This design was run with modified .lib files in place of the original ASAP7 PDK's. Gate delays, capacitances and power were changed (see the excerpt below), so these are not the results of the original ASAP7. The PDK's .lef, .gds and wire RC files are unchanged.

`src/rtl/alu_pkg.sv`:
```
// rtl/alu_pkg.sv - aluctrl operation codes and mult/div FSM state encoding
// Ports: none (package).
package alu_pkg;

    localparam logic [3:0] ALU_AND  = 4'b0000;
    localparam logic [3:0] ALU_OR   = 4'b0001;
    localparam logic [3:0] ALU_ADD  = 4'b0010;
    localparam logic [3:0] ALU_SLL  = 4'b0011;
    localparam logic [3:0] ALU_SRL  = 4'b0100;
    localparam logic [3:0] ALU_NOR  = 4'b0101;
    localparam logic [3:0] ALU_SUB  = 4'b0110;
    localparam logic [3:0] ALU_MULT = 4'b0111;
    localparam logic [3:0] ALU_DIV  = 4'b1000;
    localparam logic [3:0] ALU_SLT  = 4'b1001;
    localparam logic [3:0] ALU_SLTU = 4'b1010;
    localparam logic [3:0] ALU_XOR  = 4'b1011;
    localparam logic [3:0] ALU_BEQ  = 4'b1101;
    localparam logic [3:0] ALU_BNE  = 4'b1111;

    typedef enum logic [1:0] {
        S_IDLE = 2'd0,
        S_MUL  = 2'd1,
        S_DIV  = 2'd2,
        S_FIN  = 2'd3
    } md_state_e;

endpackage

```
`src/rtl/muldiv_seq.sv`:
```
// rtl/muldiv_seq.sv - iterative shift-add multiplier / restoring divider with hi/lo
// Ports: clk, reset (sync, active-high); srca/srcb operands; msigned;
//   start_mul/start_div launch requests; busy, done pulse, hi/lo results.
module muldiv_seq
    import alu_pkg::*;
#(
    parameter int WIDTH = 32
) (
    input  logic             clk,
    input  logic             reset,
    input  logic [WIDTH-1:0] srca,
    input  logic [WIDTH-1:0] srcb,
    input  logic             msigned,
    input  logic             start_mul,
    input  logic             start_div,
    output logic             busy,
    output logic             done,
    output logic [WIDTH-1:0] hi,
    output logic [WIDTH-1:0] lo
);
    localparam int CW = $clog2(WIDTH) + 1;

    md_state_e          r_state;
    md_state_e          w_next;
    logic [CW-1:0]      r_cnt;
    // Mult: {partial product, multiplier}. Div: {remainder, dividend/quotient}.
    logic [2*WIDTH-1:0] r_acc;
    logic [WIDTH-1:0]   r_opb;
    logic               r_neg_q;
    logic               r_neg_r;
    logic               r_dz;
    logic               r_op_div;
    logic               r_busy;
    logic               r_done;
    logic [WIDTH-1:0]   r_hi;
    logic [WIDTH-1:0]   r_lo;

    logic               w_accept;
    logic               w_sign_a;
    logic               w_sign_b;
    logic [WIDTH-1:0]   w_abs_a;
    logic [WIDTH-1:0]   w_abs_b;
    logic [WIDTH:0]     w_madd;
    logic [WIDTH:0]     w_trial;
    logic [2*WIDTH-1:0] w_mul_next;
    logic [2*WIDTH-1:0] w_div_next;
    logic [WIDTH-1:0]   w_quo;
    logic [WIDTH-1:0]   w_rem;

    // A start coinciding with the done cycle is dropped as well as one while busy.
    assign w_accept = (r_state == S_IDLE) && !r_done && (start_mul || start_div);
    assign w_sign_a = msigned & srca[WIDTH-1];
    assign w_sign_b = msigned & srcb[WIDTH-1];
    assign w_abs_a  = w_sign_a ? -srca : srca;
    assign w_abs_b  = w_sign_b ? -srcb : srcb;

    assign w_madd     = {1'b0, r_acc[2*WIDTH-1:WIDTH]} + (r_acc[0] ? {1'b0, r_opb} : '0);
    assign w_mul_next = {w_madd, r_acc[WIDTH-1:1]};

    // Borrow in w_trial[WIDTH] means the trial subtraction failed: restore by plain shift.
    assign w_trial    = {r_acc[2*WIDTH-1:WIDTH], r_acc[WIDTH-1]} - {1'b0, r_opb};
    assign w_div_next = w_trial[WIDTH] ? {r_acc[2*WIDTH-2:0], 1'b0}
                                       : {w_trial[WIDTH-1:0], r_acc[WIDTH-2:0], 1'b1};

    assign w_quo = r_acc[WIDTH-1:0];
    assign w_rem = r_acc[2*WIDTH-1:WIDTH];

    always_ff @(posedge clk) begin
        if (reset) begin
            r_state <= S_IDLE;
        end else begin
            r_state <= w_next;
        end
    end

    always_comb begin
        w_next = r_state;
        case (r_state)
            S_IDLE:       if (w_accept) w_next = start_mul ? S_MUL : S_DIV;
            S_MUL, S_DIV: if (r_cnt == CW'(WIDTH - 1)) w_next = S_FIN;
            S_FIN:        w_next = S_IDLE;
            default:      w_next = S_IDLE;
        endcase
    end

    always_ff @(posedge clk) begin
        if (reset) begin
            r_cnt    <= '0;
            r_acc    <= '0;
            r_opb    <= '0;
            r_neg_q  <= 1'b0;
            r_neg_r  <= 1'b0;
            r_dz     <= 1'b0;
            r_op_div <= 1'b0;
            r_busy   <= 1'b0;
            r_done   <= 1'b0;
            r_hi     <= '0;
            r_lo     <= '0;
        end else begin
            r_done <= 1'b0;
            case (r_state)
                S_IDLE: begin
                    if (w_accept) begin
                        r_cnt    <= '0;
                        r_acc    <= {{WIDTH{1'b0}}, w_abs_a};
                        r_opb    <= w_abs_b;
                        r_neg_q  <= w_sign_a ^ w_sign_b;
                        r_neg_r  <= w_sign_a;
                        r_dz     <= (srcb == '0);
                        r_op_div <= start_div;
                        r_busy   <= 1'b1;
                    end
                end
                S_MUL: begin
                    r_acc <= w_mul_next;
                    r_cnt <= r_cnt + 1'b1;
                end
                S_DIV: begin
                    r_acc <= w_div_next;
                    r_cnt <= r_cnt + 1'b1;
                end
                S_FIN: begin
                    if (r_op_div) begin
                        r_lo <= r_dz ? '1 : (r_neg_q ? -w_quo : w_quo);
                        r_hi <= r_neg_r ? -w_rem : w_rem;
                    end else begin
                        {r_hi, r_lo} <= r_neg_q ? -r_acc : r_acc;
                    end
                    r_done <= 1'b1;
                    r_busy <= 1'b0;
                end
                default: ;
            endcase
        end
    end

    assign busy = r_busy;
    assign done = r_done;
    assign hi   = r_hi;
    assign lo   = r_lo;

endmodule

```
`src/rtl/alu_muldiv.sv`:
```
// rtl/alu_muldiv.sv - combinational ALU with flags, registered result and mult/div engine
// Ports: clk, reset (sync, active-high); srca/srcb operands; aluctrl op select;
//   shamt shift amount; msigned/start mult/div controls; aluout (comb) and
//   aluresult (registered); cout/ov/zero/sign flags; busy/done/hi/lo results.
module alu_muldiv
    import alu_pkg::*;
#(
    parameter int WIDTH = 32,
    parameter int SHW   = 5
) (
    input  logic             clk,
    input  logic             reset,
    input  logic [WIDTH-1:0] srca,
    input  logic [WIDTH-1:0] srcb,
    input  logic [3:0]       aluctrl,
    input  logic [SHW-1:0]   shamt,
    input  logic             msigned,
    input  logic             start,
    output logic [WIDTH-1:0] aluout,
    output logic [WIDTH-1:0] aluresult,
    output logic             cout,
    output logic             ov,
    output logic             zero,
    output logic             sign,
    output logic             busy,
    output logic             done,
    output logic [WIDTH-1:0] hi,
    output logic [WIDTH-1:0] lo
);
    logic             w_is_sub;
    logic [WIDTH-1:0] w_b_eff;
    logic [WIDTH-1:0] w_sum;
    logic             w_carry;
    logic             w_ovf;
    logic             w_lt_s;
    logic             w_lt_u;
    logic             w_valid;
    logic             w_start_mul;
    logic             w_start_div;
    logic [WIDTH-1:0] r_aluresult;

    // SUB and both branch compares share the A + ~B + 1 adder path.
    assign w_is_sub = (aluctrl == ALU_SUB) || (aluctrl == ALU_BEQ) || (aluctrl == ALU_BNE);
    assign w_b_eff  = w_is_sub ? ~srcb : srcb;
    assign {w_carry, w_sum} = {1'b0, srca} + {1'b0, w_b_eff} + {{WIDTH{1'b0}}, w_is_sub};
    // Signed overflow: equal-sign addends producing a sum of the other sign.
    assign w_ovf  = (srca[WIDTH-1] == w_b_eff[WIDTH-1]) && (w_sum[WIDTH-1] != srca[WIDTH-1]);
    assign w_lt_s = $signed(srca) < $signed(srcb);
    assign w_lt_u = srca < srcb;

    always_comb begin
        aluout  = '0;
        cout    = 1'b0;
        ov      = 1'b0;
        zero    = 1'b0;
        w_valid = 1'b1;
        case (aluctrl)
            ALU_ADD, ALU_SUB: begin
                aluout = w_sum;
                cout   = w_carry;
                ov     = w_ovf;
            end
            ALU_AND:           aluout = srca & srcb;
            ALU_OR:            aluout = srca | srcb;
            ALU_NOR:           aluout = ~(srca | srcb);
            ALU_XOR:           aluout = srca ^ srcb;
            ALU_SLL:           aluout = srcb << shamt;
            ALU_SRL:           aluout = srcb >> shamt;
            ALU_SLT:           aluout = {{(WIDTH-1){1'b0}}, w_lt_s};
            ALU_SLTU:          aluout = {{(WIDTH-1){1'b0}}, w_lt_u};
            ALU_BEQ, ALU_BNE:  aluout = w_sum;
            ALU_MULT, ALU_DIV: aluout = '0;
            default:           w_valid = 1'b0;
        endcase
        if (aluctrl == ALU_BEQ) begin
            zero = (srca == srcb);
        end else if (aluctrl == ALU_BNE) begin
            zero = (srca != srcb);
        end else begin
            zero = w_valid && (aluout == '0);
        end
    end

    assign sign = aluout[WIDTH-1];

    always_ff @(posedge clk) begin
        if (reset) begin
            r_aluresult <= '0;
        end else begin
            r_aluresult <= aluout;
        end
    end

    assign aluresult = r_aluresult;

    assign w_start_mul = start && (aluctrl == ALU_MULT);
    assign w_start_div = start && (aluctrl == ALU_DIV);

    muldiv_seq #(
        .WIDTH(WIDTH)
    ) u_muldiv (
        .clk      (clk),
        .reset    (reset),
        .srca     (srca),
        .srcb     (srcb),
        .msigned  (msigned),
        .start_mul(w_start_mul),
        .start_div(w_start_div),
        .busy     (busy),
        .done     (done),
        .hi       (hi),
        .lo       (lo)
    );

endmodule

```
`config.mk`:
```
export PLATFORM = asap7
export DESIGN_NAME = alu_muldiv
export DESIGN_NICKNAME = d
export VERILOG_FILES = /design/src/rtl/alu_pkg.sv /design/src/rtl/muldiv_seq.sv /design/src/rtl/alu_muldiv.sv
export SDC_FILE = /design/constraint.sdc
export NUM_CORES = 1
export LEC_CHECK = 0
export ABC_AREA = 1
export BC_NLDM_LIB_FILES = /design/modified/asap7sc7p5t_AO_RVT_FF_nldm_211120.lib /design/modified/asap7sc7p5t_INVBUF_RVT_FF_nldm_220122.lib /design/modified/asap7sc7p5t_OA_RVT_FF_nldm_211120.lib /design/modified/asap7sc7p5t_SIMPLE_RVT_FF_nldm_211120.lib /design/modified/asap7sc7p5t_SEQ_RVT_FF_nldm_220123.lib
export CAP_MARGIN = 25
export CORE_UTILIZATION = 50
export CORNER = BC
export DETAILED_ROUTE_END_ITERATION = 10
export DONT_BUFFER_PORTS = 1
export PLACE_DENSITY = 0.68
export SYNTH_ARGS = -nofsm -noshare
export SYNTH_HDL_FRONTEND = slang
export SYNTH_SLANG_ARGS = --single-unit
```
`constraint.sdc`:
```
# times in ps, capacitances in fF
create_clock -name clk -period 470 [get_ports clk]
set_clock_uncertainty 5 [all_clocks]
set_input_delay 94 -clock clk [delete_from_list [all_inputs] [get_ports clk]]
set_output_delay 94 -clock clk [all_outputs]
set_load 1 [all_outputs]
```
`asap7_excerpts/config.mk`:
```
# Excerpt of asap7/config.mk
# The design's config.mk overrides what is set with ?=.
export DONT_USE_CELLS          = *x1p*_ASAP7* *xp*_ASAP7*
export DONT_USE_CELLS          += SDF* ICG*
export PLACE_DENSITY ?= 0.60
export MIN_ROUTING_LAYER       ?= M2
export MIN_CLK_ROUTING_LAYER   ?= M4
export MAX_ROUTING_LAYER       ?= M7
```
`asap7_excerpts/tech.lef`:
```
# Excerpt of asap7/lef/asap7_tech_1x_201209.lef
LAYER M2
  TYPE ROUTING ;
  DIRECTION HORIZONTAL ;
  WIDTH 0.018 ;
  PITCH 0.045 0.036 ;
END M2
LAYER M3
  TYPE ROUTING ;
  DIRECTION VERTICAL ;
  PITCH 0.036 ;
  WIDTH 0.018 ;
END M3
LAYER M4
  TYPE ROUTING ;
  DIRECTION HORIZONTAL ;
  PITCH 0.048 ;
  WIDTH 0.024 ;
END M4
LAYER M5
  TYPE ROUTING ;
  DIRECTION VERTICAL ;
  PITCH 0.048 ;
  WIDTH 0.024 ;
END M5
LAYER M6
  TYPE ROUTING ;
  DIRECTION HORIZONTAL ;
  PITCH 0.064 ;
  WIDTH 0.032 ;
END M6
LAYER M7
  TYPE ROUTING ;
  DIRECTION VERTICAL ;
  PITCH 0.064 ;
  WIDTH 0.032 ;
  TYPE ROUTING ;
  DIRECTION VERTICAL ;
END M7
# Excerpt of asap7/lef/asap7sc7p5t_28_R_1x_220121a.lef
SITE asap7sc7p5t
  CLASS CORE ;
  SIZE 0.054 BY 0.270 ;
END asap7sc7p5t
```
`asap7_excerpts/setRC.tcl`:
```
# Excerpt of asap7/setRC.tcl
# kohm/um and fF/um, for estimates until the routed wires are extracted.
set_layer_rc -layer M2 -resistance 4.62311E-02 -capacitance 1.84542E-01
set_layer_rc -layer M3 -resistance 3.63251E-02 -capacitance 1.53955E-01
set_layer_rc -layer M4 -resistance 2.03083E-02 -capacitance 1.89434E-01
set_layer_rc -layer M5 -resistance 1.93005E-02 -capacitance 1.71593E-01
set_layer_rc -layer M6 -resistance 1.18619E-02 -capacitance 1.76146E-01
set_layer_rc -layer M7 -resistance 1.25311E-02 -capacitance 1.47030E-01
set_wire_rc -signal -resistance 3.23151E-02 -capacitance 1.73323E-01
set_wire_rc -clock -resistance 5.13971E-02 -capacitance 1.44549E-01
```
`asap7_excerpts/modified/cells.lib`:
```
/* modified .lib: these are not the original PDK's values */
/* Excerpt of the modified library that the flow read. It holds, for a selection of cell families,
   the type with the most total area after synthesis of the first run. Some cells of the worst setup
   path after synthesis of the first run are included. Some of that path's arcs have their delay
   table, with only the index points near the path's slews and loads. Where several tables fit an
   arc's edges, the slowest sets its delay; tables that set no delay on this path are left out. The
   other tables are samples, cut to their first index points. Units and nominal conditions, the same
   in each file, are given once. Everything else is left out. */
/* /design/modified/asap7sc7p5t_AO_RVT_FF_nldm_211120.lib (modified) */
library (asap7sc7p5t_AO_RVT_FF_nldm_211120) {
  delay_model : table_lookup;
  capacitive_load_unit (1,ff);
  leakage_power_unit : "1pW";
  time_unit : "1ps";
  voltage_unit : "1V";
  input_threshold_pct_fall : 50;
  input_threshold_pct_rise : 50;
  nom_voltage : 0.77;
  output_threshold_pct_fall : 50;
  output_threshold_pct_rise : 50;
  slew_lower_threshold_pct_fall : 10;
  slew_lower_threshold_pct_rise : 10;
  slew_upper_threshold_pct_fall : 90;
  slew_upper_threshold_pct_rise : 90;
  lu_table_template (delay_template_7x7_x1) {
    variable_1 : input_net_transition;
    variable_2 : total_output_net_capacitance;
  }
  power_lut_template (power_template_7x7_x1) {
    variable_1 : input_transition_time;
    variable_2 : total_output_net_capacitance;
  }
  cell (AO21x1_ASAP7_75t_R) {
    area : 0.08748;
    leakage_power () {
      value : 194.376;
    }
    pin (Y) {
      direction : output;
      function : "(A1 * A2) + (B)";
      internal_power () {
        related_pin : "B";
        when : "(!A1 * !A2)";
        rise_power (power_template_7x7_x1) {
          index_1 ("5, 10, 20");
          index_2 ("0.72, 1.44, 2.88");
          values ( \
            "0.158195, 0.165637, 0.172091", \
            "0.150599, 0.156723, 0.163403", \
            "0.146152, 0.151703, 0.158758" \
          );
        }
      }
    }
    pin (A1) {
      direction : input;
      capacitance : 0.74401;
    }
    pin (A2) {
      direction : input;
      capacitance : 0.761008;
    }
    pin (B) {
      direction : input;
      capacitance : 0.761356;
    }
  }
  cell (AOI21x1_ASAP7_75t_R) {
    area : 0.11664;
    pin (Y) {
      direction : output;
      function : "(!A1 * !B) + (!A2 * !B)";
      timing () {
        related_pin : "A2";
        timing_sense : negative_unate;
        timing_type : combinational;
        cell_fall (delay_template_7x7_x1) {
          index_1 ("5, 10");
          index_2 ("2.88, 5.76, 11.52");
          values ( \
            "6.69005, 10.3867, 17.7359", \
            "7.32979, 11.0262, 18.3732" \
          );
        }
      }
    }
    pin (A1) {
      direction : input;
      capacitance : 1.48775;
    }
    pin (A2) {
      direction : input;
      capacitance : 1.30772;
    }
    pin (B) {
      direction : input;
      capacitance : 1.48994;
    }
  }
}
/* /design/modified/asap7sc7p5t_INVBUF_RVT_FF_nldm_220122.lib (modified) */
library (asap7sc7p5t_INVBUF_RVT_FF_nldm_211120) {
  lu_table_template (delay_template_7x7_x1) {
    variable_1 : input_net_transition;
    variable_2 : total_output_net_capacitance;
  }
  cell (BUFx2_ASAP7_75t_R) {
    area : 0.0729;
    leakage_power () {
      value : 123.51;
    }
    pin (Y) {
      direction : output;
      function : "A";
      timing () {
        related_pin : "A";
        timing_sense : positive_unate;
        timing_type : combinational;
        cell_fall (delay_template_7x7_x1) {
          index_1 ("5, 10, 20");
          index_2 ("5.76, 11.52");
          values ( \
            "13.9831, 18.9814", \
            "15.1425, 20.1393", \
            "17.4012, 22.3675" \
          );
        }
      }
    }
    pin (A) {
      direction : input;
      capacitance : 0.767466;
    }
  }
  cell (INVx1_ASAP7_75t_R) {
    area : 0.04374;
    leakage_power () {
      value : 66.2109;
    }
    pin (Y) {
      direction : output;
      function : "!A";
    }
    pin (A) {
      direction : input;
      capacitance : 0.909342;
    }
  }
  cell (INVx2_ASAP7_75t_R) {
    area : 0.05832;
    pin (Y) {
      direction : output;
      function : "!A";
      timing () {
        related_pin : "A";
        timing_sense : negative_unate;
        timing_type : combinational;
        cell_rise (delay_template_7x7_x1) {
          index_1 ("10, 20, 40");
          index_2 ("2.88, 5.76, 11.52");
          values ( \
            "8.27339, 11.9605, 19.365", \
            "10.925, 15.3637, 22.7648", \
            "14.5026, 20.5253, 29.4331" \
          );
        }
      }
    }
    pin (A) {
      direction : input;
      capacitance : 1.7562;
    }
  }
}
/* /design/modified/asap7sc7p5t_OA_RVT_FF_nldm_211120.lib (modified) */
library (asap7sc7p5t_OA_RVT_FF_nldm_211120) {
  lu_table_template (delay_template_7x7_x1) {
    variable_1 : input_net_transition;
    variable_2 : total_output_net_capacitance;
  }
  cell (OA21x2_ASAP7_75t_R) {
    area : 0.10206;
    leakage_power () {
      value : 233.234;
    }
    pin (Y) {
      direction : output;
      function : "(A1 * B) + (A2 * B)";
    }
    pin (A1) {
      direction : input;
      capacitance : 0.859516;
    }
    pin (A2) {
      direction : input;
      capacitance : 0.901401;
    }
    pin (B) {
      direction : input;
      capacitance : 0.884486;
    }
  }
  cell (OAI21x1_ASAP7_75t_R) {
    area : 0.11664;
    pin (Y) {
      direction : output;
      function : "(!A1 * !A2) + (!B)";
      timing () {
        related_pin : "A2";
        timing_sense : negative_unate;
        timing_type : combinational;
        cell_rise (delay_template_7x7_x1) {
          index_1 ("10, 20");
          index_2 ("2.88, 5.76, 11.52");
          values ( \
            "8.79108, 13.2699, 22.1898", \
            "10.2534, 14.7543, 23.6743" \
          );
        }
      }
    }
    pin (A1) {
      direction : input;
      capacitance : 1.7225;
    }
    pin (A2) {
      direction : input;
      capacitance : 1.4997;
    }
    pin (B) {
      direction : input;
      capacitance : 1.91666;
    }
  }
}
/* /design/modified/asap7sc7p5t_SIMPLE_RVT_FF_nldm_211120.lib (modified) */
library (asap7sc7p5t_SIMPLE_RVT_FF_nldm_250407) {
  lu_table_template (delay_template_7x7) {
    variable_1 : input_net_transition;
    variable_2 : total_output_net_capacitance;
  }
  power_lut_template (power_template_7x7) {
    variable_1 : input_transition_time;
    variable_2 : total_output_net_capacitance;
  }
  cell (AND2x2_ASAP7_75t_R) {
    area : 0.08748;
    cell_leakage_power : 164.501;
    leakage_power () {
      value : 164.501;
    }
    pin (Y) {
      direction : output;
      function : "(A * B)";
      timing () {
        related_pin : "A";
        timing_sense : positive_unate;
        timing_type : combinational;
        cell_rise (delay_template_7x7) {
          index_1 ("5, 10");
          index_2 ("1.44, 2.88");
          values ( \
            "8.79588, 10.302", \
            "9.38298, 10.8877" \
          );
        }
      }
    }
    pin (A) {
      direction : input;
      capacitance : 0.62208;
    }
    pin (B) {
      direction : input;
      capacitance : 0.634712;
    }
  }
  cell (FAx1_ASAP7_75t_R) {
    area : 0.20412;
    pin (CON) {
      direction : output;
      function : "(!A * !B) + (!A * !CI) + (!B * !CI)";
      timing () {
        related_pin : "CI";
        timing_sense : negative_unate;
        timing_type : combinational;
        when : "(A * !B)";
        cell_fall (delay_template_7x7) {
          index_1 ("10, 20");
          index_2 ("0.72, 1.44, 2.88");
          values ( \
            "8.08509, 10.0766, 13.962", \
            "9.97438, 12.0288, 15.9248" \
          );
        }
      }
    }
    pin (SN) {
      direction : output;
      function : "(A * B * !CI) + (A * !B * CI) + (!A * B * CI) + (!A * !B * !CI)";
    }
    pin (A) {
      direction : input;
      capacitance : 2.79929;
    }
    pin (B) {
      direction : input;
      capacitance : 3.07151;
    }
    pin (CI) {
      direction : input;
      capacitance : 2.26227;
    }
  }
  cell (MAJx2_ASAP7_75t_R) {
    area : 0.13122;
    cell_leakage_power : 232.994;
    leakage_power () {
      value : 232.994;
    }
    pin (Y) {
      direction : output;
      function : "(A * B) + (A * C) + (B * C)";
    }
    pin (A) {
      direction : input;
      capacitance : 0.904322;
    }
    pin (B) {
      direction : input;
      capacitance : 1.71346;
    }
    pin (C) {
      direction : input;
      capacitance : 1.47557;
    }
  }
  cell (NAND2x1_ASAP7_75t_R) {
    area : 0.08748;
    cell_leakage_power : 143.855;
    leakage_power () {
      value : 143.855;
    }
    pin (Y) {
      direction : output;
      function : "(!A) + (!B)";
      timing () {
        related_pin : "B";
        timing_sense : negative_unate;
        timing_type : combinational;
        cell_rise (delay_template_7x7) {
          index_1 ("5, 10, 20, 40");
          index_2 ("0.72, 1.44, 2.88, 5.76");
          values ( \
            "4.48532, 5.9847, 8.83958, 14.3731", \
            "5.61879, 7.1398, 10.0009, 15.5732", \
            "7.23326, 9.2448, 12.4307, 18.0132", \
            "9.59738, 12.2328, 16.4152, 22.9583" \
          );
        }
      }
    }
    pin (A) {
      direction : input;
      capacitance : 1.31636;
    }
    pin (B) {
      direction : input;
      capacitance : 1.31827;
    }
  }
  cell (NOR2x1_ASAP7_75t_R) {
    area : 0.08748;
    cell_leakage_power : 57.3411;
    leakage_power () {
      value : 57.3411;
    }
    pin (Y) {
      direction : output;
      function : "(!A * !B)";
      internal_power () {
        related_pin : "B";
        rise_power (power_template_7x7) {
          index_1 ("5, 10, 20");
          index_2 ("0.72, 1.44");
          values ( \
            "0.489533, 0.500846", \
            "0.476955, 0.486336", \
            "0.474732, 0.479492" \
          );
        }
      }
    }
    pin (A) {
      direction : input;
      capacitance : 1.14391;
    }
    pin (B) {
      direction : input;
      capacitance : 1.1594;
    }
  }
  cell (NOR3x1_ASAP7_75t_R) {
    area : 0.16038;
    pin (Y) {
      direction : output;
      function : "(!A * !B * !C)";
      timing () {
        related_pin : "A";
        timing_sense : negative_unate;
        timing_type : combinational;
        cell_fall (delay_template_7x7) {
          index_1 ("10, 20");
          index_2 ("0.72, 1.44");
          values ( \
            "4.44417, 5.48896", \
            "5.48231, 6.87231" \
          );
        }
      }
    }
    pin (A) {
      direction : input;
      capacitance : 1.50699;
    }
    pin (B) {
      direction : input;
      capacitance : 1.46631;
    }
    pin (C) {
      direction : input;
      capacitance : 1.42506;
    }
  }
  cell (OR2x2_ASAP7_75t_R) {
    area : 0.08748;
    cell_leakage_power : 160.199;
    leakage_power () {
      value : 160.199;
    }
    pin (Y) {
      direction : output;
      function : "(A) + (B)";
      timing () {
        related_pin : "A";
        timing_sense : positive_unate;
        timing_type : combinational;
        cell_rise (delay_template_7x7) {
          index_1 ("5, 10, 20");
          index_2 ("1.44, 2.88");
          values ( \
            "9.14157, 10.649", \
            "10.1404, 11.6439", \
            "12.023, 13.5264" \
          );
        }
      }
    }
    pin (A) {
      direction : input;
      capacitance : 0.72339;
    }
    pin (B) {
      direction : input;
      capacitance : 0.720773;
    }
  }
  cell (XOR2x2_ASAP7_75t_R) {
    area : 0.16038;
    cell_leakage_power : 282.319;
    leakage_power () {
      value : 282.319;
    }
    pin (Y) {
      direction : output;
      function : "(A * !B) + (!A * B)";
      timing () {
        related_pin : "A";
        timing_sense : non_unate;
        timing_type : combinational;
        cell_rise (delay_template_7x7) {
          index_1 ("10, 20, 40");
          index_2 ("1.44, 2.88, 5.76");
          values ( \
            "13.2298, 14.6242, 16.9937", \
            "14.604, 15.9996, 18.3705", \
            "16.636, 18.0205, 20.3854" \
          );
        }
      }
    }
    pin (A) {
      direction : input;
      capacitance : 1.13524;
    }
    pin (B) {
      direction : input;
      capacitance : 1.23318;
    }
  }
}
/* /design/modified/asap7sc7p5t_SEQ_RVT_FF_nldm_220123.lib (modified) */
library (asap7sc7p5t_SEQ_RVT_FF_nldm_220123) {
  lu_table_template (delay_template_7x7) {
    variable_1 : input_net_transition;
    variable_2 : total_output_net_capacitance;
  }
  power_lut_template (passive_power_template_7x1) {
    variable_1 : input_transition_time;
  }
  cell (DFFHQNx1_ASAP7_75t_R) {
    area : 0.2916;
    leakage_power () {
      value : 244.131;
    }
    pin (QN) {
      direction : output;
      function : "IQN";
      timing () {
        related_pin : "CLK";
        timing_sense : non_unate;
        timing_type : rising_edge;
        cell_rise (delay_template_7x7) {
          index_1 ("5, 10");
          index_2 ("0.72, 1.44");
          values ( \
            "20.928, 22.9934", \
            "21.9032, 23.944" \
          );
        }
      }
    }
    pin (CLK) {
      direction : input;
      capacitance : 0.563771;
      internal_power () {
        when : "(!D * !QN)";
        fall_power (passive_power_template_7x1) {
          index_1 ("5, 10, 20");
          values ( \
            "0.496358, 0.492351, 0.488785" \
          );
        }
      }
    }
    pin (D) {
      direction : input;
      capacitance : 0.671058;
    }
    ff (IQN,IQNN) {
      clocked_on : "CLK";
      next_state : "!D";
    }
  }
}
```
# results with the modified .lib
# After elaboration in Yosys (flattened, before gate mapping)
# Cells that the tools add are included.
# totals
regBits,206
output_inout_bits,134
wordCells,112
# classes
add_sub_neg,10
n_lt_le_gt_ge,2
n_eq_ne,23
shift,2
n_mux,28
bitwise_logic,8
reduce_logical,26
# ops
op,count
$mux W32,9
$pmux W32 S9,1
$mux W64,3
$pmux W64 S3,1
$neg A32 Y32,4
$logic_not A32 Y1,2
$lt A32 B32 Y1,2
$neg A64 Y64,1
$not A32 Y32,2
$add A32 B32 Y33,1
$add A32 B33 Y33,1
$add A33 B1 Y33,1
$sub A33 B32 Y33,1
$and A32 B32 Y32,1
$eq A32 B32 Y1,1
$ne A32 B32 Y1,1
$or A32 B32 Y32,1
$shl A32 B5 Y32,1
$shr A32 B5 Y32,1
$xor A32 B32 Y32,1
$eq A4 B4 Y1 const B,6
$eq A4 B3 Y1 const B,4
$reduce_or A14 Y1,1
$pmux W6 S2,1
26 further kinds,51

# Depth between registers and ports, before layout
# Gate-level depths: netlist of the first run.
# depth
ltp_word,11
ltp_mapped,25

# Cells and area by module
# A second synthesis of the first run with hierarchy kept.
# unflattened
cells_unflattened,4042
area_unflattened_um2,442.474
# modules_own_cells
mod,n_inst,cells_per_inst,area_each_um2
muldiv_seq,1,2398,270.094
alu_muldiv,1,1644,172.379

# Worst setup path before layout of the first run
# No wires, ideal clock.
# synth_timing
kind,input to output
startpoint,input aluctrl[1]
endpoint,output zero
arrival_time_ps,293.8
required_time_ps,371.0
path_slack_ps,77.2
stages,22
path_buffers,3
path_cell_list,BUFx2 -> NAND2x2 -> NOR2x2 -> NOR2x2 -> BUFx12f -> BUFx12f -> AOI21x1 -> INVx2 -> FAx1 -> INVx1 -> NOR2x1 -> OAI21x1 -> NOR2x1 -> NOR2x1 -> XOR2x2 -> AOI21x1 -> NAND2x1 -> NOR3x1 -> NAND2x1 -> NOR3x1 -> NAND2x1 -> OAI21x1
# synth_via
elab_chain_cells,11
# synth_lines
element,line,source
from (decl),alu_muldiv.sv:15,"input logic [3:0] aluctrl,"
$eq A4 B3 Y1 / $eq A4 B4 Y1 (equally long branches),"alu_muldiv.sv:43, alu_muldiv.sv:57, alu_muldiv.sv:75",
$logic_or A1 B1 Y1 (2 in a row),alu_muldiv.sv:43,assign w_is_sub = (aluctrl == ALU_SUB) || (aluctrl == ALU_BEQ) || (aluctrl == ALU_BNE);
$mux W32,alu_muldiv.sv:44,assign w_b_eff = w_is_sub ? ~srcb : srcb;
$add A32 B32 Y33,alu_muldiv.sv:45,"assign {w_carry, w_sum} = {1'b0, srca} + {1'b0, w_b_eff} + {{WIDTH{1'b0}}, w_is_sub};"
$add A33 B1 Y33,alu_muldiv.sv:45,
$pmux W32 S9,alu_muldiv.sv:57,case (aluctrl)
$logic_not A32 Y1,alu_muldiv.sv:80,zero = w_valid && (aluout == '0);
$logic_and A1 B1 Y1,alu_muldiv.sv:80,
$mux W1,alu_muldiv.sv:77,end else if (aluctrl == ALU_BNE) begin
$mux W1 (*),alu_muldiv.sv:75,if (aluctrl == ALU_BEQ) begin
to (decl),alu_muldiv.sv:23,"output logic zero,"
# Mark *: on every way between the ends. The rest lies on a longest branch, timed or not.

# Worst setup path after layout of the first run
# layout_timing
startpoint,input aluctrl[0]
endpoint,output zero
# Same word-level chain as after synthesis.

# The excerpt's cells in the synthesized netlist of the first run
# synth_cell_usage
cell_type,count,area_um2
DFFHQNx1,206,60.070
NOR2x1,495,43.303
AO21x1,424,37.092
XOR2x2,217,34.802
OA21x2,310,31.639
AOI21x1,206,24.028
NAND2x1,256,22.395
AND2x2,253,22.132
OAI21x1,170,19.829
INVx1,436,19.071
BUFx2,209,15.236
NOR3x1,95,15.236
MAJx2,18,2.362
OR2x2,21,1.837
FAx1,5,1.021
INVx2,5,0.292
types not in the excerpt (29),503,61.600
total,3829,411.943

# Cell delays on the worst setup path before layout of the first run
# No wires, ideal clock.
# synth_path_start
kind,input to output
port_arrival_ps,94.0
# synth_path_arcs
cell_type,arc,edges,input_transition_ps,fanout,output_load_fF,arc_delay_ps,out_arrival_ps
BUFx2,A->Y,fall->fall,0.0,8,8.26,15.0,109.0
NAND2x2,A->Y,fall->rise,16.8,2,3.50,10.4,119.4
NOR2x2,B->Y,rise->fall,12.6,5,8.34,9.1,128.5
NOR2x2,B->Y,fall->rise,14.1,2,5.23,7.7,136.2
BUFx12f,A->Y,rise->rise,11.0,10,13.61,11.5,147.7
BUFx12f,A->Y,rise->rise,8.4,10,13.41,10.9,158.6
AOI21x1,A2->Y,rise->fall,8.3,2,3.67,8.1,166.7
INVx2,A->Y,fall->rise,16.2,2,3.36,10.6,177.4
FAx1,CI->CON,rise->fall,13.4,3,2.75,14.3,191.6
INVx1,A->Y,fall->rise,23.0,1,1.11,10.4,202.0
NOR2x1,A->Y,rise->fall,12.5,2,3.00,8.1,210.2
OAI21x1,A2->Y,fall->rise,10.9,3,3.70,10.2,220.4
NOR2x1,B->Y,rise->fall,16.6,2,2.02,6.7,227.1
NOR2x1,B->Y,fall->rise,8.8,2,2.77,6.9,234.0
XOR2x2,A->Y,rise->rise,10.8,1,1.31,13.2,247.2
AOI21x1,A2->Y,rise->fall,4.6,3,3.38,7.3,254.5
NAND2x1,B->Y,fall->rise,14.4,1,1.41,8.0,262.5
NOR3x1,B->Y,rise->fall,10.4,1,1.28,6.2,268.8
NAND2x1,A->Y,fall->rise,8.9,1,1.51,8.1,276.9
NOR3x1,A->Y,rise->fall,10.4,1,1.32,5.4,282.2
NAND2x1,B->Y,fall->rise,8.6,1,1.50,6.9,289.2
OAI21x1,A2->Y,rise->fall,10.1,1,1.00,4.7,293.8
# synth_capture
arrival_time_ps,293.8
required_time_ps,371.0
path_slack_ps,77.2

# results with the modified .lib
==> results of run 1 <==
-- worst max-delay path, stage by stage --
cell and delay (ps):
AND3x1 26, NOR2x2 24, BUFx3 24, XOR2x2 18, XOR2x2 16, NOR2x1 7
NAND2x1 8, NOR2x1 11, NOR2x1 10, OAI21x1 5, XOR2x2 13, AOI21x1 8
NAND2x1 9, NOR2x1 5, NAND2x1 7, NOR3x1 7, NAND2x1 7, OAI21x1 5
-- logic make-up after synthesis --
group                    synth area share, %
AND/OR/NAND/NOR                        31.70
AO/OA/AOI/OAI                          32.57
buffers and inverters                  8.940
XOR/XNOR                               11.39
flip-flops                             14.58
adder cells (fa/ha/maj)               0.8211
-- stage by stage --
stage          instances  worst slack, ps  power (uW)  utilization, %  area, um^2
6_report            3934            46.24        6728           50.18       411.8
5_1_grt             3934            43.17        6917           50.18       411.8
4_1_cts             3933            54.65        6692           50.14       411.5
3_5_place_dp        3911            55.28        6061           49.55       406.7
3_3_place_gp        3910            57.06        6049           49.52       406.4
2_1_floorplan       3829            77.17        5719               -       411.9
-- sequential cells by signal, indices dropped and copies added, names as in the netlist, 2 cells and up --
register and flops:
aluresult 32, u_muldiv.hi 32, u_muldiv.lo 32, u_muldiv.r_acc 64, u_muldiv.r_cnt 6, u_muldiv.r_opb 32
u_muldiv.r_state 2
-- area by class of cell --
class                   instances  area, um^2
well taps                     266       7.757
repair buffers                 40       4.345
inverters                     445       19.76
clock inverters                 4      0.4520
flip-flops and latches        206       60.07
clock buffers                  18       4.403
multi-input cells            2955       315.0
fillers                      4665       408.8
-- per-layer routing --
metal | GRT usage, % | vias up | routed length (um)
M1 | - | 12369 | -
M2 | 32.66 | 18137 | 4031
M3 | 31.85 | 2328 | 5988
M4 | 3.923 | 311 | 1528
M5 | 3.643 | 6 | 508
M6 | 0 | 0 | 7
M7 | 0 | - | 0
-- worst min-delay path by stage --
| stage | startpoint | to | slack [ps] |
|---|---|---|---|
| CTS | u_muldiv.r_acc[2] | u_muldiv.lo[2] | 20 |
| global placement | u_muldiv.lo[28] | u_muldiv.lo[28] | 21 |
| floorplan | u_muldiv.lo[16] | u_muldiv.lo[16] | 20 |
| global route | u_muldiv.lo[20] | u_muldiv.lo[20] | 23 |
| finish | u_muldiv.lo[22] | u_muldiv.lo[22] | 22 |
| detailed placement | u_muldiv.lo[24] | u_muldiv.lo[24] | 21 |
-- power by group --
part,internal [uW],total (uW),switching (uW)
combinational,2360,5200,2850
sequential,615,891,276
clock,340,633,293
-- placed cells by master (no fill, tap or decap), drive strengths merged --
cell	n
NOR2	506
INV	449
AO21	424
OA21	310
NAND2	262
AND2	255
XOR2	221
AOI21	206
DFFHQN	206
OAI21	170
AND3	168
NOR3	95
XNOR2	71
BUF	58
OA211	42
AO221	37
AND4	26
OR2	21
AOI211	20
MAJ	18
AND5	17
OR4	16
AOI221	14
AOI22	14
OR3	8
OR5	5
AO32	5
AO22	5
FA	5
OAI22	4
NAND3	4
OA22	4
AO211	2
==> impl_metrics.yaml, run 1 <==
logic_synthesis:
  synth_area_um2: 411.9
  synth_top_area_share_pct: 14.58
  synth-seq-cells: 206
  netlist_top_cells_count: "495 x NOR2x1, 436 x INVx1, 424 x AO21x1"
  synth_async_sr_flop_share_pct: 0
  synth_seq_area_share_pct: 14.58
  synth_warnings: 1
  synth_cell_type_count: 45
  synth_fp_nets: 3911
  synth_ff_type: "DFFHQNx1"
  syn_inst: 3829
  synth_area_leader_cell: "DFFHQNx1"
  synth.area.top_cells: "DFFHQNx1 15%, NOR2x1 11%, AO21x1 9.0%"
  yosysMostFrequentCell: "NOR2x1"
  avgSynthCellArea_um2: 0.1076
pwr:
  peakVddDrop_mv: 10.37
  cellPowerDensity_mw_per_mm2: 16340
  leakage_uw: 0.5200
route:
  viasPerCell: 8.427
  drt_iter0_drc: 789
  wire_per_inst_um: 3.067
  routed_wl_mm: 12.07
  routed-via-count: 33151
  drc_errors: 0
  first_pass_iters: 6
  ant_nets: 0
critical_path:
  path_class: "in2out"
  r2r_setup_slack_ps: 180
  crit_arrival_ps: 325
  cp-start-kind: "primary input"
  worstPathMaxFanout: 22
  r2r_cells: 15
  r2r-end: "u_muldiv.r_acc[38]"
  crit_path_end_kind: "output pin"
  cp.required_ps: 371
  timing.rr.start: "u_muldiv.r_acc[32]"
  crit_start: "aluctrl[0]"
  crit_path_end: "zero"
sta:
  hold_viol: 0
  fin_crit_sh_pct: 90.16
  final-setup-viol-count: 0
  tns_ps: 0
  slew_violations: 0
  rsz0062_at_grt: "no"
  max_freq_mhz: 2360
  period_needed_ps: 423.8
  slew_headroom_pct: 29.93
  hold_slack_ps: 21.54
  worstMarginPinSlew_ps: 224.2
floorplan:
  core_area_um2: 820.7
  dieArea_um2: 942.7
  fp.dieW_um: 30.70
  std_cell_rows: 106
  fp.dieH_um: 30.70
  start_util_pct: 50.20
  io_pins: 211
cts:
  clkTransAtPathRegs_ps: 11
  numCtsBuffers: 13
  ctsResizeCount: 0
  cts_root_buf: "BUFx8"
  clk_latency_ps: 56
  postCtsSetupRepairBufs: 0
  cts_tree: "done"
  cts_hold_buf: 0
  clockBufferDepth: 3
  ctsHtreeMaxLevel: 1
  cts_num_sinks: 206
global_route:
  grt_max_degree: 86
  grt_pass1_wl_mm: 17.26
  grtUsageTotal_pct: 14.91
  globalRouteOverflowTotal: 0
  grt_pass1_vias: 28456
place:
  gp_congestion: 0.6946
  place_hpwl_mm: 9.873
  portBuffers: 0
status:
  status: "finished, final reports clean"
layout:
  drive_above_1_share_pct: 28.11
  nets: 3743
  n_antenna_cell: 0
  area_delta_synth_final_pct: -0.02816
run:
  max_cap_viol_count: 0
hold_path:
  holdPathStages: 1
  hp-class: "reg2reg"
Note: power is estimated with default switching activity, not from simulation.
==> run 2, diff against run 1 <==
--- a/config.mk
+++ b/config.mk
@@ -12,6 +12,8 @@
 export CORNER = BC
 export DETAILED_ROUTE_END_ITERATION = 10
 export DONT_BUFFER_PORTS = 1
+export GPL_TIMING_DRIVEN = 1
+export MAX_ROUTING_LAYER = M5
 export PLACE_DENSITY = 0.68
 export SYNTH_ARGS = -nofsm -noshare
 export SYNTH_HDL_FRONTEND = slang
# results with the modified .lib
==> run 2 against run 1 <==
- non-clock buffer count fell by 4
- largest power group unchanged
- via count fell by 0.86%
- cell count fell by 0.10%
- sequential cell count did not move
==> impl_metrics.yaml, run 2 (synthesis results as in run 1) <==
critical_path:
  cp-start-kind: "primary input"
  cp.required_ps: 371
  path_class: "in2out"
  worstPathMaxFanout: 63
  r2r_cells: 15
  r2r_setup_slack_ps: 185
  r2r-end: "u_muldiv.r_acc[37]"
  timing.rr.start: "u_muldiv.r_acc[32]"
  crit_arrival_ps: 331
  crit_path_end_kind: "output pin"
  crit_start: "shamt[2]"
cts:
  clockBufferDepth: 3
  cts_num_sinks: 206
  clk_latency_ps: 52
  numCtsBuffers: 13
  cts_hold_buf: 0
  cts_root_buf: "BUFx8"
  clkTransAtPathRegs_ps: 12
  postCtsSetupRepairBufs: 0
  ctsHtreeMaxLevel: 1
  ctsResizeCount: 0
  cts_tree: "done"
route:
  viasPerCell: 8.363
  routed_wl_mm: 11.93
  drc_errors: 0
  ant_nets: 0
  routed-via-count: 32866
  wire_per_inst_um: 3.035
  drt_iter0_drc: 723
  first_pass_iters: 5
floorplan:
  io_pins: 211
  core_area_um2: 820.7
  fp.dieH_um: 30.70
  fp.dieW_um: 30.70
  std_cell_rows: 106
  start_util_pct: 50.20
  dieArea_um2: 942.7
global_route:
  globalRouteOverflowTotal: 0
  grt_pass1_vias: 28527
  grt_pass1_wl_mm: 17.12
  grtUsageTotal_pct: 19.20
  grt_max_degree: 86
sta:
  fin_crit_sh_pct: 91.49
  postLayoutSetupSlackWorst_ps: 40.01
  max_freq_mhz: 2326
  hold_viol: 0
  rsz0062_at_grt: "no"
  final-setup-viol-count: 0
  slew_headroom_pct: 22.92
  slew_violations: 0
  tns_ps: 0
  worstMarginPinSlew_ps: 246.6
  period_needed_ps: 430.0
layout:
  top_register: "u_muldiv.r_acc"
  layout_commonest_cell: "NOR2x1"
  area_delta_synth_final_pct: -0.08132
  nets: 3739
  layout_common_cells: "495 x NOR2x1, 431 x INVx1, 424 x AO21x1, 310 x OA21x2, 256 x NAND2x1"
  fillers: 4675
  largest_reg_flops: 64
  n_antenna_cell: 0
  drive_above_1_share_pct: 28.03
pwr:
  cellPowerDensity_mw_per_mm2: 16300
  leakage_uw: 0.5196
  peakVddDrop_mv: 8.007
  power.total_uw: 6708
hold_path:
  hp-class: "reg2reg"
  hold_path_startpoint: "u_muldiv.lo[9]"
  hold_end: "u_muldiv.lo[9]"
  holdPathStages: 1
status:
  status: "finished, final reports clean"
place:
  portBuffers: 0
  dp_worst_setup_slack_ps: 49.48
  gp_congestion: 0.7917
  place_hpwl_mm: 9.725
run:
  max_cap_viol_count: 0
-- run 2: layout make-up --
cell class                 instances  area [um^2]  area share [%]
sequential                       206        60.07           14.59
clock inverter                     6       0.7873          0.1913
clock buffer                      16        4.053          0.9847
tap                              266        7.757           1.884
timing repair buffer              36        4.141           1.006
multi-input combinational       2955        315.0           76.54
inverter                         445        19.76           4.800
-- run 2: critical path, cell delays in order --
cell     delay (ps)
INVx2            59
BUFx3            27
OAI21x1           7
NOR2x1            6
NOR3x1            6
NOR3x1            8
NOR3x1            7
OAI21x1           7
NOR2x1            8
NAND2x1           8
NOR2x1            5
NAND2x1           9
NOR3x1            6
NAND2x1           7
NOR3x1            6
NAND2x1           8
OAI21x1           5
-- run 2: worst max path at each step --
| stage | endpoint | slack, ps | depth (start not counted) |
|---|---|---|---|
| after floorplan | zero | 77 | 22 |
| after global placement | zero | 51 | 18 |
| after detailed placement | zero | 49 | 17 |
| after CTS | zero | 49 | 17 |
| after global routing | zero | 39 | 18 |
| final | zero | 40 | 17 |
-- run 2: through the flow --
step                cell area, um^2  instances  util, %  hold slack [ps]
floorplan                     411.9       3829        -            20.27
global placement              406.2       3906    49.50            21.33
detailed placement            406.4       3907    49.53            21.10
CTS                           411.3       3929    50.12            21.57
global route                  411.6       3930    50.16            22.66
finish                        411.6       3930    50.16            21.58
-- run 2: power by group --
group | total [uW] | leakage [uW] | internal (uW) | switching (uW)
Sequential | 892 | 0.0546 | 616 | 277
Clock | 613 | 0.00652 | 317 | 296
Combinational | 5200 | 0.458 | 2350 | 2850
Total | 6710 | 0.520 | 3290 | 3420
-- run 2: metal layers --
metal	track usage, %	vias to the layer above	routed length, um
M1	-	12364	-
M2	32.53	17987	4121
M3	31.29	2217	5887
M4	3.944	298	1426
M5	3.656	0	494
M6	-	0	0
M7	-	-	0
==> run 3, diff against run 2 <==
==> constraint.sdc (replaced) <==
# times in ps, capacitances in fF
create_clock -name clk -period 477 [get_ports clk]
set_clock_uncertainty 5 [all_clocks]
set_input_delay 95.4 -clock clk [delete_from_list [all_inputs] [get_ports clk]]
set_output_delay 95.4 -clock clk [all_outputs]
set_load 1 [all_outputs]
# results with the modified .lib
==> run 3 against run 2 <==
- clock power decreased by 4.4%
- non-clock buffer count unchanged
- setup slack got worse by 0.83 ps
- sequential power decreased by 1%
- power decreased by 1.8%
- global-route usage about the same
- utilization about the same
- sequential cell count unchanged
- count of clock-buffer cells in the layout decreased by 3
- cell count about the same
- via count increased by 0.79%
- critical endpoint unchanged
- highest routed layer unchanged
==> impl_metrics.yaml, run 3 (synthesis results as in run 1) <==
route:
  drt_iter0_drc: 687
  drc_errors: 0
  viasPerCell: 8.433
  routed_wl_mm: 11.94
  wl_m4_mm: 1.512
  routed-via-count: 33124
  m3WireLength_mm: 5.881
  wl_m2_mm: 3.988
  wire_per_inst_um: 3.039
  first_pass_iters: 4
  ant_nets: 0
critical_path:
  cp-start-kind: "primary input"
  slowest_stage: "NOR2x2"
  crit_arrival_ps: 337
  cpLargestDelayFamily: "simple AND/OR/NAND/NOR gates"
  critPathBufInv: 2
  worstPathMaxFanout: 29
  cp.required_ps: 377
  critPathMostFrequentCell: "NOR2x1"
  path_cells: "AND3x1 -> NOR2x2 -> BUFx3 -> XOR2x2 -> XOR2x2 -> NOR2x1 -> AND2x4 -> INVx1 -> NOR2x1 -> NOR2x1 -> OAI21x1 -> AOI21x1 -> XNOR2x2 -> AOI21x1 -> NAND2x1 -> NOR2x1 -> NAND2x1 -> OAI21x1"
  cpPeakStageDelay_ps: 32
  crit_path_end_kind: "output pin"
  path_class: "in2out"
floorplan:
  io_pins: 211
  fp.dieW_um: 30.70
  std_cell_rows: 106
  core_area_um2: 820.7
  fp.dieH_um: 30.70
  start_util_pct: 50.20
  dieArea_um2: 942.7
cts:
  ctsHtreeMaxLevel: 1
  cts_num_sinks: 206
  cts_tree: "done"
  numCtsBuffers: 12
  postCtsSetupRepairBufs: 0
  clk_latency_ps: 55
  clkTransAtPathRegs_ps: 12
  cts_root_buf: "BUFx8"
  cts_hold_buf: 0
  ctsResizeCount: 0
  clockBufferDepth: 3
place:
  postPlaceCellArea_um2: 406.1
  place_hpwl_mm: 9.753
  portBuffers: 0
  gp_congestion: 0.7978
  dp_worst_setup_slack_ps: 51.97
sta:
  slew_violations: 0
  postLayoutSetupSlackWorst_ps: 39.18
  hold_viol: 0
  worstMarginPinSlew_ps: 207.8
  rsz0062_at_grt: "no"
  final-setup-viol-count: 0
  tns_ps: 0
  fin_crit_sh_pct: 91.79
  max_freq_mhz: 2284
  slew_headroom_pct: 35.07
  period_needed_ps: 437.8
layout:
  area_delta_synth_final_pct: -0.1663
  final_cell_area_um2: 411.3
  layout_commonest_cell: "NOR2x1"
  layout_common_cells: "495 x NOR2x1, 431 x INVx1, 424 x AO21x1, 310 x OA21x2, 256 x NAND2x1"
  largest_reg_flops: 64
  top_register: "u_muldiv.r_acc"
  finish.utilization_pct: 50.11
  nets: 3738
  drive_above_1_share_pct: 27.99
  n_antenna_cell: 0
pwr:
  peakVddDrop_mv: 10.55
  cellPowerDensity_mw_per_mm2: 16020
  leakage_uw: 0.5192
global_route:
  grt_pass1_wl_mm: 17.14
  globalRouteOverflowTotal: 0
  grt_max_degree: 86
  grtUsageTotal_pct: 19.21
  grt_pass1_vias: 28393
status:
  status: "finished, final reports clean"
hold_path:
  hp-class: "reg2reg"
run:
  max_cap_viol_count: 0
-- run 3: changes by cell type in the layout (fill, tap and decap cells not counted), moves of 2 or more --
cell / change
BUFx6f: -4
INVx5: +2
BUFx3: +3
BUFx2: -2
-- run 3: final cells by class --
type	instances	area (um^2)
Clock buffer	13	3.732
Clock inverter	7	0.7873
Fill cell	4663	409.4
Inverter	445	19.76
Multi-Input combinational cell	2955	315.0
Sequential cell	206	60.07
Tap cell	266	7.757
Timing Repair Buffer	36	4.112
-- run 3: final timing paths --
| path | cells past startpoint | slack [ps] | to | startpoint |
|---|---|---|---|---|
| max | 18 | 39 | zero | aluctrl[0] |
| min | 1 | 21 | u_muldiv.lo[24] | u_muldiv.lo[24] |
| max reg2reg | 15 | 193 | u_muldiv.r_acc[40] | u_muldiv.r_acc[32] |
| min reg2reg | 1 | 21 | u_muldiv.lo[24] | u_muldiv.lo[24] |
-- run 3: routing by layer --
metal	vias up	GRT usage [%]	share of wire, %
M6	0	-	0
M5	0	3.621	4.7
M1	12358	-	-
M2	18111	32.06	33
M3	2324	31.56	49
M7	-	-	0
M4	331	4.165	13
-- run 3: power breakdown --
part           switching, uW  internal (uW)
Sequential               273            606
Combinational           2790           2330
Clock                    291            294
Total                   3360           3230
-- run 3: through the flow --
stage	hold slack, ps	std cells	power, uW
floorplan	20.27	3829	5635
detailed placement	21.02	3906	5961
finish	21.23	3928	6589
global route	22.29	3928	6782
CTS	20.78	3926	6541
global placement	21.28	3905	5946
